`config.mk`:
```
export PLATFORM = asap7
export DESIGN_NAME = keyboard_mmio_port
export DESIGN_NICKNAME = d
export VERILOG_FILES = /design/src/rtl/elc3_mmio_pkg.sv /design/src/rtl/ps2_rx_frame.sv /design/src/rtl/keyboard_mmio_port.sv
export SDC_FILE = /design/constraint.sdc
export NUM_CORES = 1
export LEC_CHECK = 0
export BUFFER_PORTS_ARGS = -buffer_cell BUFx2_ASAP7_75t_R
export CAP_MARGIN = 20
export CORE_UTILIZATION = 45
export CORNER = WC
export CTS_CLUSTER_DIAMETER = 30
export DETAILED_ROUTE_END_ITERATION = 8
export PLACE_DENSITY = 0.79
export SETUP_SLACK_MARGIN = 20.0
export SYNTH_ARGS = -nofsm -noshare
export SYNTH_HDL_FRONTEND = slang
export SYNTH_SLANG_ARGS = --single-unit
export TNS_END_PERCENT = 100
```
`constraint.sdc`:
```
# times in ps, capacitances in fF
create_clock -name Clk -period 400 [get_ports Clk]
set_clock_uncertainty 15 [all_clocks]
set_input_delay 40 -clock Clk [delete_from_list [all_inputs] [get_ports Clk]]
set_output_delay 40 -clock Clk [all_outputs]
set_load 5 [all_outputs]
```
`src/rtl/elc3_mmio_pkg.sv`:
```
// Shared register addresses, KBSR bit positions and PS/2 receiver states
// for the keyboard MMIO port.
package elc3_mmio_pkg;
  localparam logic [15:0] KBSR_ADDR = 16'hFE00;
  localparam logic [15:0] KBDR_ADDR = 16'hFE02;

  localparam int KBSR_READY_BIT = 15;
  localparam int KBSR_IE_BIT    = 14;
  localparam int KBSR_OVR_BIT   = 13;
  localparam int KBSR_PERR_BIT  = 12;

  typedef enum logic [1:0] {IDLE, DATA, PARITY, STOP} ps2_state_t;
endpackage

```
`src/rtl/ps2_rx_frame.sv`:
```
// PS/2 frame receiver: byte_done pulses combinationally in the stop-bit sample cycle; no backpressure.
// KB_PARITY_CHECK_EN adds odd-parity checking and the parity_err pulse.
module ps2_rx_frame
  import elc3_mmio_pkg::*;
#(
  parameter int TIMEOUT_CYCLES = 50000,
  parameter int SYNC_STAGES    = 2
) (
  input  logic       clk,
  input  logic       rst_n,
  input  logic       ps2_clk,
  input  logic       ps2_data,
`ifdef KB_PARITY_CHECK_EN
  output logic       parity_err,
`endif
  output logic       byte_done,
  output logic [7:0] byte_dat
);

  localparam int TW = $clog2(TIMEOUT_CYCLES + 1);
  localparam logic [TW-1:0] TMO_LAST = TW'(TIMEOUT_CYCLES - 1);

  logic [SYNC_STAGES-1:0] clk_sync;
  logic [SYNC_STAGES-1:0] data_sync;
  logic                   clk_prev;
  logic                   fall;
  logic                   data_s;

  ps2_state_t  state_q, state_d;
  logic [2:0]  bit_cnt_q, bit_cnt_d;
  logic [7:0]  shift_q, shift_d;
  logic [TW-1:0] tmo_q, tmo_d;
`ifdef KB_PARITY_CHECK_EN
  logic        par_q, par_d;
`endif

  // Lines idle high, so synchronizers reset to 1 to avoid a false edge.
  always_ff @(posedge clk or negedge rst_n) begin
    if (!rst_n) begin
      clk_sync  <= '1;
      data_sync <= '1;
      clk_prev  <= 1'b1;
    end else begin
      clk_sync  <= {clk_sync[SYNC_STAGES-2:0], ps2_clk};
      data_sync <= {data_sync[SYNC_STAGES-2:0], ps2_data};
      clk_prev  <= clk_sync[SYNC_STAGES-1];
    end
  end

  assign fall     = clk_prev & ~clk_sync[SYNC_STAGES-1];
  assign data_s   = data_sync[SYNC_STAGES-1];
  assign byte_dat = shift_q;

  always_ff @(posedge clk or negedge rst_n) begin
    if (!rst_n) begin
      state_q   <= IDLE;
      bit_cnt_q <= '0;
      shift_q   <= '0;
      tmo_q     <= '0;
`ifdef KB_PARITY_CHECK_EN
      par_q     <= 1'b0;
`endif
    end else begin
      state_q   <= state_d;
      bit_cnt_q <= bit_cnt_d;
      shift_q   <= shift_d;
      tmo_q     <= tmo_d;
`ifdef KB_PARITY_CHECK_EN
      par_q     <= par_d;
`endif
    end
  end

  always_comb begin
    state_d   = state_q;
    bit_cnt_d = bit_cnt_q;
    shift_d   = shift_q;
    tmo_d     = (state_q == IDLE) ? '0 : tmo_q + TW'(1);
    byte_done = 1'b0;
`ifdef KB_PARITY_CHECK_EN
    par_d      = par_q;
    parity_err = 1'b0;
`endif
    if (fall) begin
      tmo_d = '0;
      case (state_q)
        IDLE: begin
          if (!data_s) begin
            state_d   = DATA;
            bit_cnt_d = '0;
          end
        end
        DATA: begin
          // LSB arrives first; shifting in at the MSB leaves the byte aligned after 8 bits.
          shift_d   = {data_s, shift_q[7:1]};
          bit_cnt_d = bit_cnt_q + 3'd1;
          if (bit_cnt_q == 3'd7) state_d = PARITY;
        end
        PARITY: begin
`ifdef KB_PARITY_CHECK_EN
          par_d = data_s;
`endif
          state_d = STOP;
        end
        STOP: begin
          state_d = IDLE;
          if (data_s) begin
`ifdef KB_PARITY_CHECK_EN
            if (^{shift_q, par_q}) byte_done  = 1'b1;
            else                   parity_err = 1'b1;
`else
            byte_done = 1'b1;
`endif
          end
        end
        default: state_d = IDLE;
      endcase
    end else if (state_q != IDLE && tmo_q == TMO_LAST) begin
      state_d = IDLE;
      tmo_d   = '0;
    end
  end

endmodule

```
`src/rtl/keyboard_mmio_port.sv`:
```
// KBSR/KBDR responder for a PS/2 keyboard; a received byte lands in KBDR 1 cycle after the stop-bit sample.
// No backpressure: a byte arriving while READY=1 is dropped and flagged OVERRUN; KB_PARITY_CHECK_EN adds PERR.
module keyboard_mmio_port
  import elc3_mmio_pkg::*;
#(
  parameter int TIMEOUT_CYCLES = 50000,
  parameter int SYNC_STAGES    = 2
) (
  input  logic        Clk,
  input  logic        Reset,
  input  logic        PS2_Clk,
  input  logic        PS2_Data,
  input  logic        MIO_EN,
  input  logic        R_W,
  input  logic [15:0] Address,
  input  logic [15:0] Data_FromCPU,
  output logic [15:0] Data_ToCPU,
  output logic        Sel,
  output logic        KB_INT
);

  logic [7:0]  rx_byte;
  logic        byte_done;
  logic [7:0]  kbdr_q;
  logic        ready_q, ie_q, ovr_q;
  logic        rd_prev;
  logic        kbsr_hit, kbdr_hit;
  logic        kbdr_rd, rd_clr, kbsr_wr;
  logic [15:0] kbsr;
  logic        unused_wdat;
`ifdef KB_PARITY_CHECK_EN
  logic        parity_err;
  logic        perr_q;
`endif

  ps2_rx_frame #(
    .TIMEOUT_CYCLES(TIMEOUT_CYCLES),
    .SYNC_STAGES   (SYNC_STAGES)
  ) u_rx (
    .clk       (Clk),
    .rst_n     (Reset),
    .ps2_clk   (PS2_Clk),
    .ps2_data  (PS2_Data),
`ifdef KB_PARITY_CHECK_EN
    .parity_err(parity_err),
`endif
    .byte_done (byte_done),
    .byte_dat  (rx_byte)
  );

  assign kbsr_hit = (Address == KBSR_ADDR);
  assign kbdr_hit = (Address == KBDR_ADDR);
  assign Sel      = kbsr_hit | kbdr_hit;

  assign kbdr_rd  = MIO_EN & ~R_W & kbdr_hit;
  // Only the first cycle of a held read clears READY.
  assign rd_clr   = kbdr_rd & ~rd_prev;
  assign kbsr_wr  = MIO_EN & R_W & kbsr_hit;

  assign unused_wdat = ^{Data_FromCPU[15], Data_FromCPU[13:0]};

  always_comb begin
    kbsr                 = '0;
    kbsr[KBSR_READY_BIT] = ready_q;
    kbsr[KBSR_IE_BIT]    = ie_q;
    kbsr[KBSR_OVR_BIT]   = ovr_q;
`ifdef KB_PARITY_CHECK_EN
    kbsr[KBSR_PERR_BIT]  = perr_q;
`endif
    if (kbsr_hit)      Data_ToCPU = kbsr;
    else if (kbdr_hit) Data_ToCPU = {8'h00, kbdr_q};
    else               Data_ToCPU = 16'h0000;
  end

  always_ff @(posedge Clk or negedge Reset) begin
    if (!Reset) begin
      kbdr_q  <= '0;
      ready_q <= 1'b0;
      ie_q    <= 1'b0;
      ovr_q   <= 1'b0;
      rd_prev <= 1'b0;
      KB_INT  <= 1'b0;
`ifdef KB_PARITY_CHECK_EN
      perr_q  <= 1'b0;
`endif
    end else begin
      rd_prev <= kbdr_rd;
      KB_INT  <= ready_q & ie_q;
      // A read clearing READY in the same cycle frees the slot for the new byte.
      if (byte_done && (!ready_q || rd_clr)) begin
        kbdr_q  <= rx_byte;
        ready_q <= 1'b1;
      end else if (rd_clr) begin
        ready_q <= 1'b0;
      end
      if (kbsr_wr) ie_q <= Data_FromCPU[KBSR_IE_BIT];
      ovr_q <= (ovr_q & ~kbsr_wr) | (byte_done & ready_q & ~rd_clr);
`ifdef KB_PARITY_CHECK_EN
      perr_q <= (perr_q & ~kbsr_wr) | parity_err;
`endif
    end
  end

endmodule

```
==> results of run 1 <==
[kinds of logic after synthesis]
group           after synthesis  synth area share
simple gates                101             0.276
compound gates               35             0.127
buf+inv                      32            0.0503
flops                        47             0.529
other cells                   2           0.00260
xor+xnor                      3            0.0147
[metal layers]
metal | up-vias | global-route usage | share of wire
M5 | 0 | 0.0244 | 0.044
M1 | 970 | - | -
M6 | 0 | 0 | 0
M7 | - | 0 | 0
M4 | 33 | 0.0209 | 0.074
M3 | 104 | 0.144 | 0.51
M2 | 1342 | 0.134 | 0.37
[sequential cells by signal (all words and copies together), names as in the netlist]
register	flops
u_rx.tmo_q	16
kbdr_q	8
u_rx.byte_dat	8
u_rx.bit_cnt_q	3
u_rx.clk_sync	2
u_rx.data_sync	2
u_rx.state_q	2
KB_INT	1
ie_q	1
ovr_q	1
rd_prev	1
ready_q	1
u_rx.clk_prev	1
[worst max-delay path, delay by kind of cell, from the launching register on]
family | cells | cell delay, ps
and+or+nand+nor | 4 | 243
xor gates and xnor gates | 1 | 25
DFF | 1 | 111
[power groups by stage]
stage	logic, mW	clock network, mW	registers [mW]
after floorplan	0.0623	0	0.134
after global placement	0.0839	0	0.134
after detailed placement	0.0854	0	0.134
after CTS	0.0947	0.0498	0.131
after global routing	0.102	0.0529	0.133
final	0.0967	0.0489	0.131
[path summary, 6_finish.rpt]
check                             startpoint                 to  slack [ps]  cells after the start
min in group asynchronous              Reset      u_rx.clk_prev          26                      5
max                            u_rx.tmo_q[2]     u_rx.tmo_q[15]         -19                      5
max in group asynchronous              Reset  u_rx.bit_cnt_q[1]         204                      6
min reg2reg                u_rx.data_sync[0]  u_rx.data_sync[1]          50                      1
min                                      R_W            rd_prev          16                      5
max reg2reg                    u_rx.tmo_q[2]     u_rx.tmo_q[15]         -19                      5
[synthesized netlist by cell type]
cell | n | area share
AND2x2 | 20 | 0.052
AND2x4 | 1 | 0.0043
AND3x1 | 17 | 0.044
AND4x1 | 8 | 0.024
AND5x1 | 2 | 0.0069
AO21x1 | 5 | 0.013
AO22x1 | 2 | 0.0078
AOI211x1 | 2 | 0.010
AOI21x1 | 9 | 0.031
AOI22x1 | 8 | 0.035
BUFx2 | 8 | 0.017
BUFx3 | 1 | 0.0026
DFFASRHQNx1 | 47 | 0.53
INVx1 | 22 | 0.029
INVx2 | 1 | 0.0017
NAND2x1 | 15 | 0.039
NAND3x1 | 1 | 0.0048
NOR2x1 | 12 | 0.031
OA211x2 | 2 | 0.0069
OA21x2 | 4 | 0.012
OAI21x1 | 2 | 0.0069
OAI22x1 | 1 | 0.0043
OR2x2 | 6 | 0.016
OR3x1 | 11 | 0.029
OR4x1 | 7 | 0.021
OR5x1 | 1 | 0.0035
TIEHIx1 | 1 | 0.0013
TIELOx1 | 1 | 0.0013
XNOR2x1 | 1 | 0.0052
XOR2x2 | 2 | 0.0095
[cell usage in the layout, fill, tap and decap left out]
cell	instances
BUFx6f	4
AO21x1	5
AND5x2	1
OAI22x1	1
AOI22x1	8
AND2x2	10
XOR2x2	2
AND2x4	11
NAND2x2	2
OAI21x1	2
NOR2x1	12
AND4x2	1
OA21x2	4
INVx4	1
OR5x1	1
AO22x1	2
NAND3x2	1
BUFx2	85
BUFx3	9
TIELOx1	5
OR3x1	11
OR2x2	6
XNOR2x1	1
NAND2x1	13
INVx1	22
OA211x2	2
TIEHIx1	47
DFFASRHQNx1	47
AND5x1	1
AND4x1	7
OR4x1	7
INVx2	1
INVx3	2
AOI211x1	2
AOI21x1	9
AND3x1	17
[layout make-up]
cell class | count | area, um2
clock inverter | 3 | 0.233
fill | 375 | 26.1
tap | 62 | 1.81
inverter | 23 | 1.02
tie | 52 | 2.27
timing repair buffer | 93 | 7.20
sequential | 47 | 17.8
clock buffer | 5 | 0.365
multi-input combinational | 139 | 15.1
[what timing repair did]
action | 4_1_cts | 5_1_grt
hold buffers | 17 | 3
setup endpoints to repair | 25 | 41
setup buffers | 5 | 3
endpoints found under the hold margin | 30 | 7
pin swaps | 12 | 10
cloned | 1 | 0
resized for setup | 7 | 12
==> results.yml, run 1 <==
worst_hold_path:
  hp-class: "input port to flop"
pwr:
  cellLeakagePower_nw: 505
  p_clk_frac: 0.177
  power.density_nw_per_um2: 6050
  power_switching_mw: 0.101
  p_sw_frac: 0.366
  p_total_mw: 0.277
  p_comb_frac: 0.349
  seq_power_share: 0.474
  intPower_mw: 0.175
  peakVddDrop_uv: 1680
sta:
  tns_ps: -56.7
  whs_ps: 15.6
  min_period_ps: 419
  slew_headroom: 0.473
  worst_pin_slew_ps: 169
  finalSetupViolations: 4
  hold_viol_final: 0
  slew_violations: 0
  setup_ws_ps: -19.3
  fin_crit_sh: 1.05
  rsz0062_at_grt: "yes"
  fmax_ghz: 2.38
worst_setup_path:
  cp.required_ps: 444
  arrival_ps: 464
  worstPathMaxFanout: 3
  start_kind: "flop"
  critPathSlowestCell: "DFFASRHQNx1"
  worstPathCellList: "OR5x1, OR3x1, OR4x1, XNOR2x1, AND2x4"
  critPathKind: "flop to flop"
  max_stage_delay_ps: 111
  crit_path_end_kind: "flop"
placed_design:
  dp.cells: 387
  placed_area_um2: 42.3
  place.gp.congestion: 0.517
  portBuffers: 35
  hpwlAfterDp_um: 434
  dp_slack_ps: -8.16
global_routing:
  grt_max_degree: 27
  overflow: 0
  grt.total_usage: 0.0664
  grt_pass1_wl_um: 981
  grt_pass1_vias: 2371
route:
  routed_wirelength_um: 595
  wl_per_cell_um: 1.40
  wl_m2_um: 218
  dr_total_vias: 2449
  drc: 0
  drt_iter0_markers: 32
  firstDrtPassIters: 2
  ant_nets: 0
  vias_per_cell: 5.78
  m4_wirelength_um: 44
  m3_length_um: 306
clocking:
  cts.path.max_buffers: 2
  cts_tree: "done"
  clkLatencyLatePin_ps: 86
  root_buffer: "BUFx2"
  path_clk_slew_ps: 68
  cts_made_buffers: 5
  htree_levels: 2
  numClockSinks: 47
die:
  dieWidth_um: 10.6
  dieArea_um2: 113
  row_count: 31
  io_pins: 56
  initial_core_util: 0.468
  die_h_um: 10.6
  fp.coreArea_um2: 71.9
yosys:
  synth_area_um2: 33.7
  yosys_warnings: 1
  seq_area_frac_synth: 0.529
  synth_seq_cells: 47
  synth_cell_types: 30
  synth_cells: 220
  syn_avg_cell_area_um2: 0.153
layout:
  layout-drive-gt1-share: 0.392
  finalInstanceArea_um2: 45.8
  layout.nets: 399
  final_util: 0.637
  fin_cells: 424
  diodes: 0
  syn2layout_area_growth_pct: 36.1
flow_run:
  cap_violations: 0
run_status:
  status: "complete, but fails checks"
  violations: "setup timing"
Note: power is estimated with default switching activity, not from simulation.
==> inputs of run 2 (changes only) <==
--- a/config.mk
+++ b/config.mk
@@ -5,13 +5,13 @@
 export SDC_FILE = /design/constraint.sdc
 export NUM_CORES = 1
 export LEC_CHECK = 0
-export BUFFER_PORTS_ARGS = -buffer_cell BUFx2_ASAP7_75t_R
 export CAP_MARGIN = 20
 export CORE_UTILIZATION = 45
 export CORNER = WC
 export CTS_CLUSTER_DIAMETER = 30
 export DETAILED_ROUTE_END_ITERATION = 8
-export PLACE_DENSITY = 0.79
+export DONT_BUFFER_PORTS = 1
+export PLACE_DENSITY = 0.71
 export SETUP_SLACK_MARGIN = 20.0
 export SYNTH_ARGS = -nofsm -noshare
 export SYNTH_HDL_FRONTEND = slang
==> results.yml, run 2 (synthesized netlist as in run 1, its figures left out) <==
die:
  row_count: 31
  dieWidth_um: 10.6
  die_h_um: 10.6
  initial_core_util: 0.468
  io_pins: 56
  fp.coreArea_um2: 71.9
  dieArea_um2: 113
layout:
  layout-drive-gt1-share: 0.338
  largest_register_ffs: 16
  finalInstanceArea_um2: 43.7
  layout.nets: 370
  syn2layout_area_growth_pct: 29.7
  regArea_um2: 17.8
  multi_input_area_um2: 14.6
  top_register: "u_rx.tmo_q"
  fin_cells: 393
  final_cell_mix: "BUFx2 (53), DFFASRHQNx1 (47), TIEHIx1 (47), INVx1 (21), AND2x2 (18)"
  final_util: 0.607
  diodes: 0
  fillers: 395
  final_common_cell: "BUFx2"
sta:
  slew_headroom: 0.645
  whs_ps: 8.24
  fmax_ghz: 2.45
  min_period_ps: 408
  rsz0062_at_grt: "yes"
  slew_violations: 0
  hold_viol_final: 0
  fin_crit_sh: 1.02
  finalSetupViolations: 5
  setup_ws_ps: -8.06
  worst_pin_slew_ps: 114
clocking:
  cts.path.max_buffers: 2
  path_clk_slew_ps: 59
  cts_made_buffers: 5
  numClockSinks: 47
  htree_levels: 2
  clkLatencyLatePin_ps: 82
  root_buffer: "BUFx2"
  cts_tree: "done"
route:
  firstDrtPassIters: 3
  vias_per_cell: 6.01
  drt_iter0_markers: 69
  dr_total_vias: 2360
  wl_per_cell_um: 1.42
  routed_wirelength_um: 558
  drc: 0
  ant_nets: 0
global_routing:
  grt_pass1_vias: 2273
  grt_pass1_wl_um: 922
  grt_max_degree: 48
  grt.total_usage: 0.0623
  overflow: 0
worst_hold_path:
  holdPathEnd: "ovr_q"
  hold_start: "MIO_EN"
  hold_depth: 3
  hp-class: "input port to flop"
worst_setup_path:
  worstPathMaxFanout: 3
  timing.rr.end: "u_rx.tmo_q[15]"
  reg2reg_depth: 5
  arrival_ps: 456
  reg2reg_from: "u_rx.tmo_q[1]"
  cp.required_ps: 448
  critPathKind: "flop to flop"
  start_kind: "flop"
  crit_path_end_kind: "flop"
  r2r_slack_ps: -8
flow_run:
  cap_violations: 0
pwr:
  cellLeakagePower_nw: 482
  p_total_mw: 0.269
  power.density_nw_per_um2: 6150
  peakVddDrop_uv: 1640
placed_design:
  dp.cells: 358
  place.gp.congestion: 0.499
  placed_area_um2: 40.6
  hpwlAfterDp_um: 388
  portBuffers: 0
run_status:
  status: "complete, but fails checks"
  violations: "setup timing"
==> run 2: where the power goes <==
part	internal [mW]	switching, mW
Sequential	0.113	0.0190
Combinational	0.0473	0.0456
Clock	0.0120	0.0310
Total	0.172	0.0957
==> run 2: worst max path at each step <==
stage	from	end	slack, ps	cells after the start
floorplan	u_rx.tmo_q[1]	u_rx.tmo_q[15]	-48	5
global placement	u_rx.tmo_q[2]	u_rx.tmo_q[1]	-5	7
detailed placement	u_rx.tmo_q[1]	u_rx.tmo_q[1]	-10	7
CTS	u_rx.tmo_q[2]	u_rx.tmo_q[15]	-9	5
global route	u_rx.tmo_q[3]	u_rx.tmo_q[15]	-19	5
finish	u_rx.tmo_q[1]	u_rx.tmo_q[15]	-8	5
==> run 2: critical path, stage by stage (launching register included) <==
cell,delay [ps]
DFFASRHQNx1,105
OR5x1,90
OR3x1,59
OR4x1,66
XNOR2x1,24
AND2x4,30
==> run 2: per-stage QoR <==
step,TNS [ps],setup WS [ps]
detailed placement,-69.2,-9.79
global route,-103,-19.3
finish,-17.0,-8.06
floorplan,-200,-48.1
global placement,-19.0,-5.19
CTS,-23.0,-9.19
==> run 2: timing repair <==
item,in CTS,in global routing
setup endpoints to repair,34,34
cloned,1,0
setup buffers,4,3
endpoints found under the hold margin,52,0
pin swaps,13,7
hold buffers,21,0
==> run 2: layer usage <==
metal / track usage / vias up / wire, um
M7: 0 / - / 0
M6: 0 / 0 / 0
M5: 0.0233 / 0 / 28
M4: 0.0184 / 33 / 39
M3: 0.134 / 100 / 284
M2: 0.127 / 1315 / 206
M1: - / 912 / -
==> run 2: cell type report <==
cell class | instances | area share
multi-input cells | 139 | 0.335
tie cells | 52 | 0.0521
inverters | 23 | 0.0237
well taps | 62 | 0.0414
clock buffers | 6 | 0.0100
repair buffers | 64 | 0.130
flip-flops and latches | 47 | 0.408
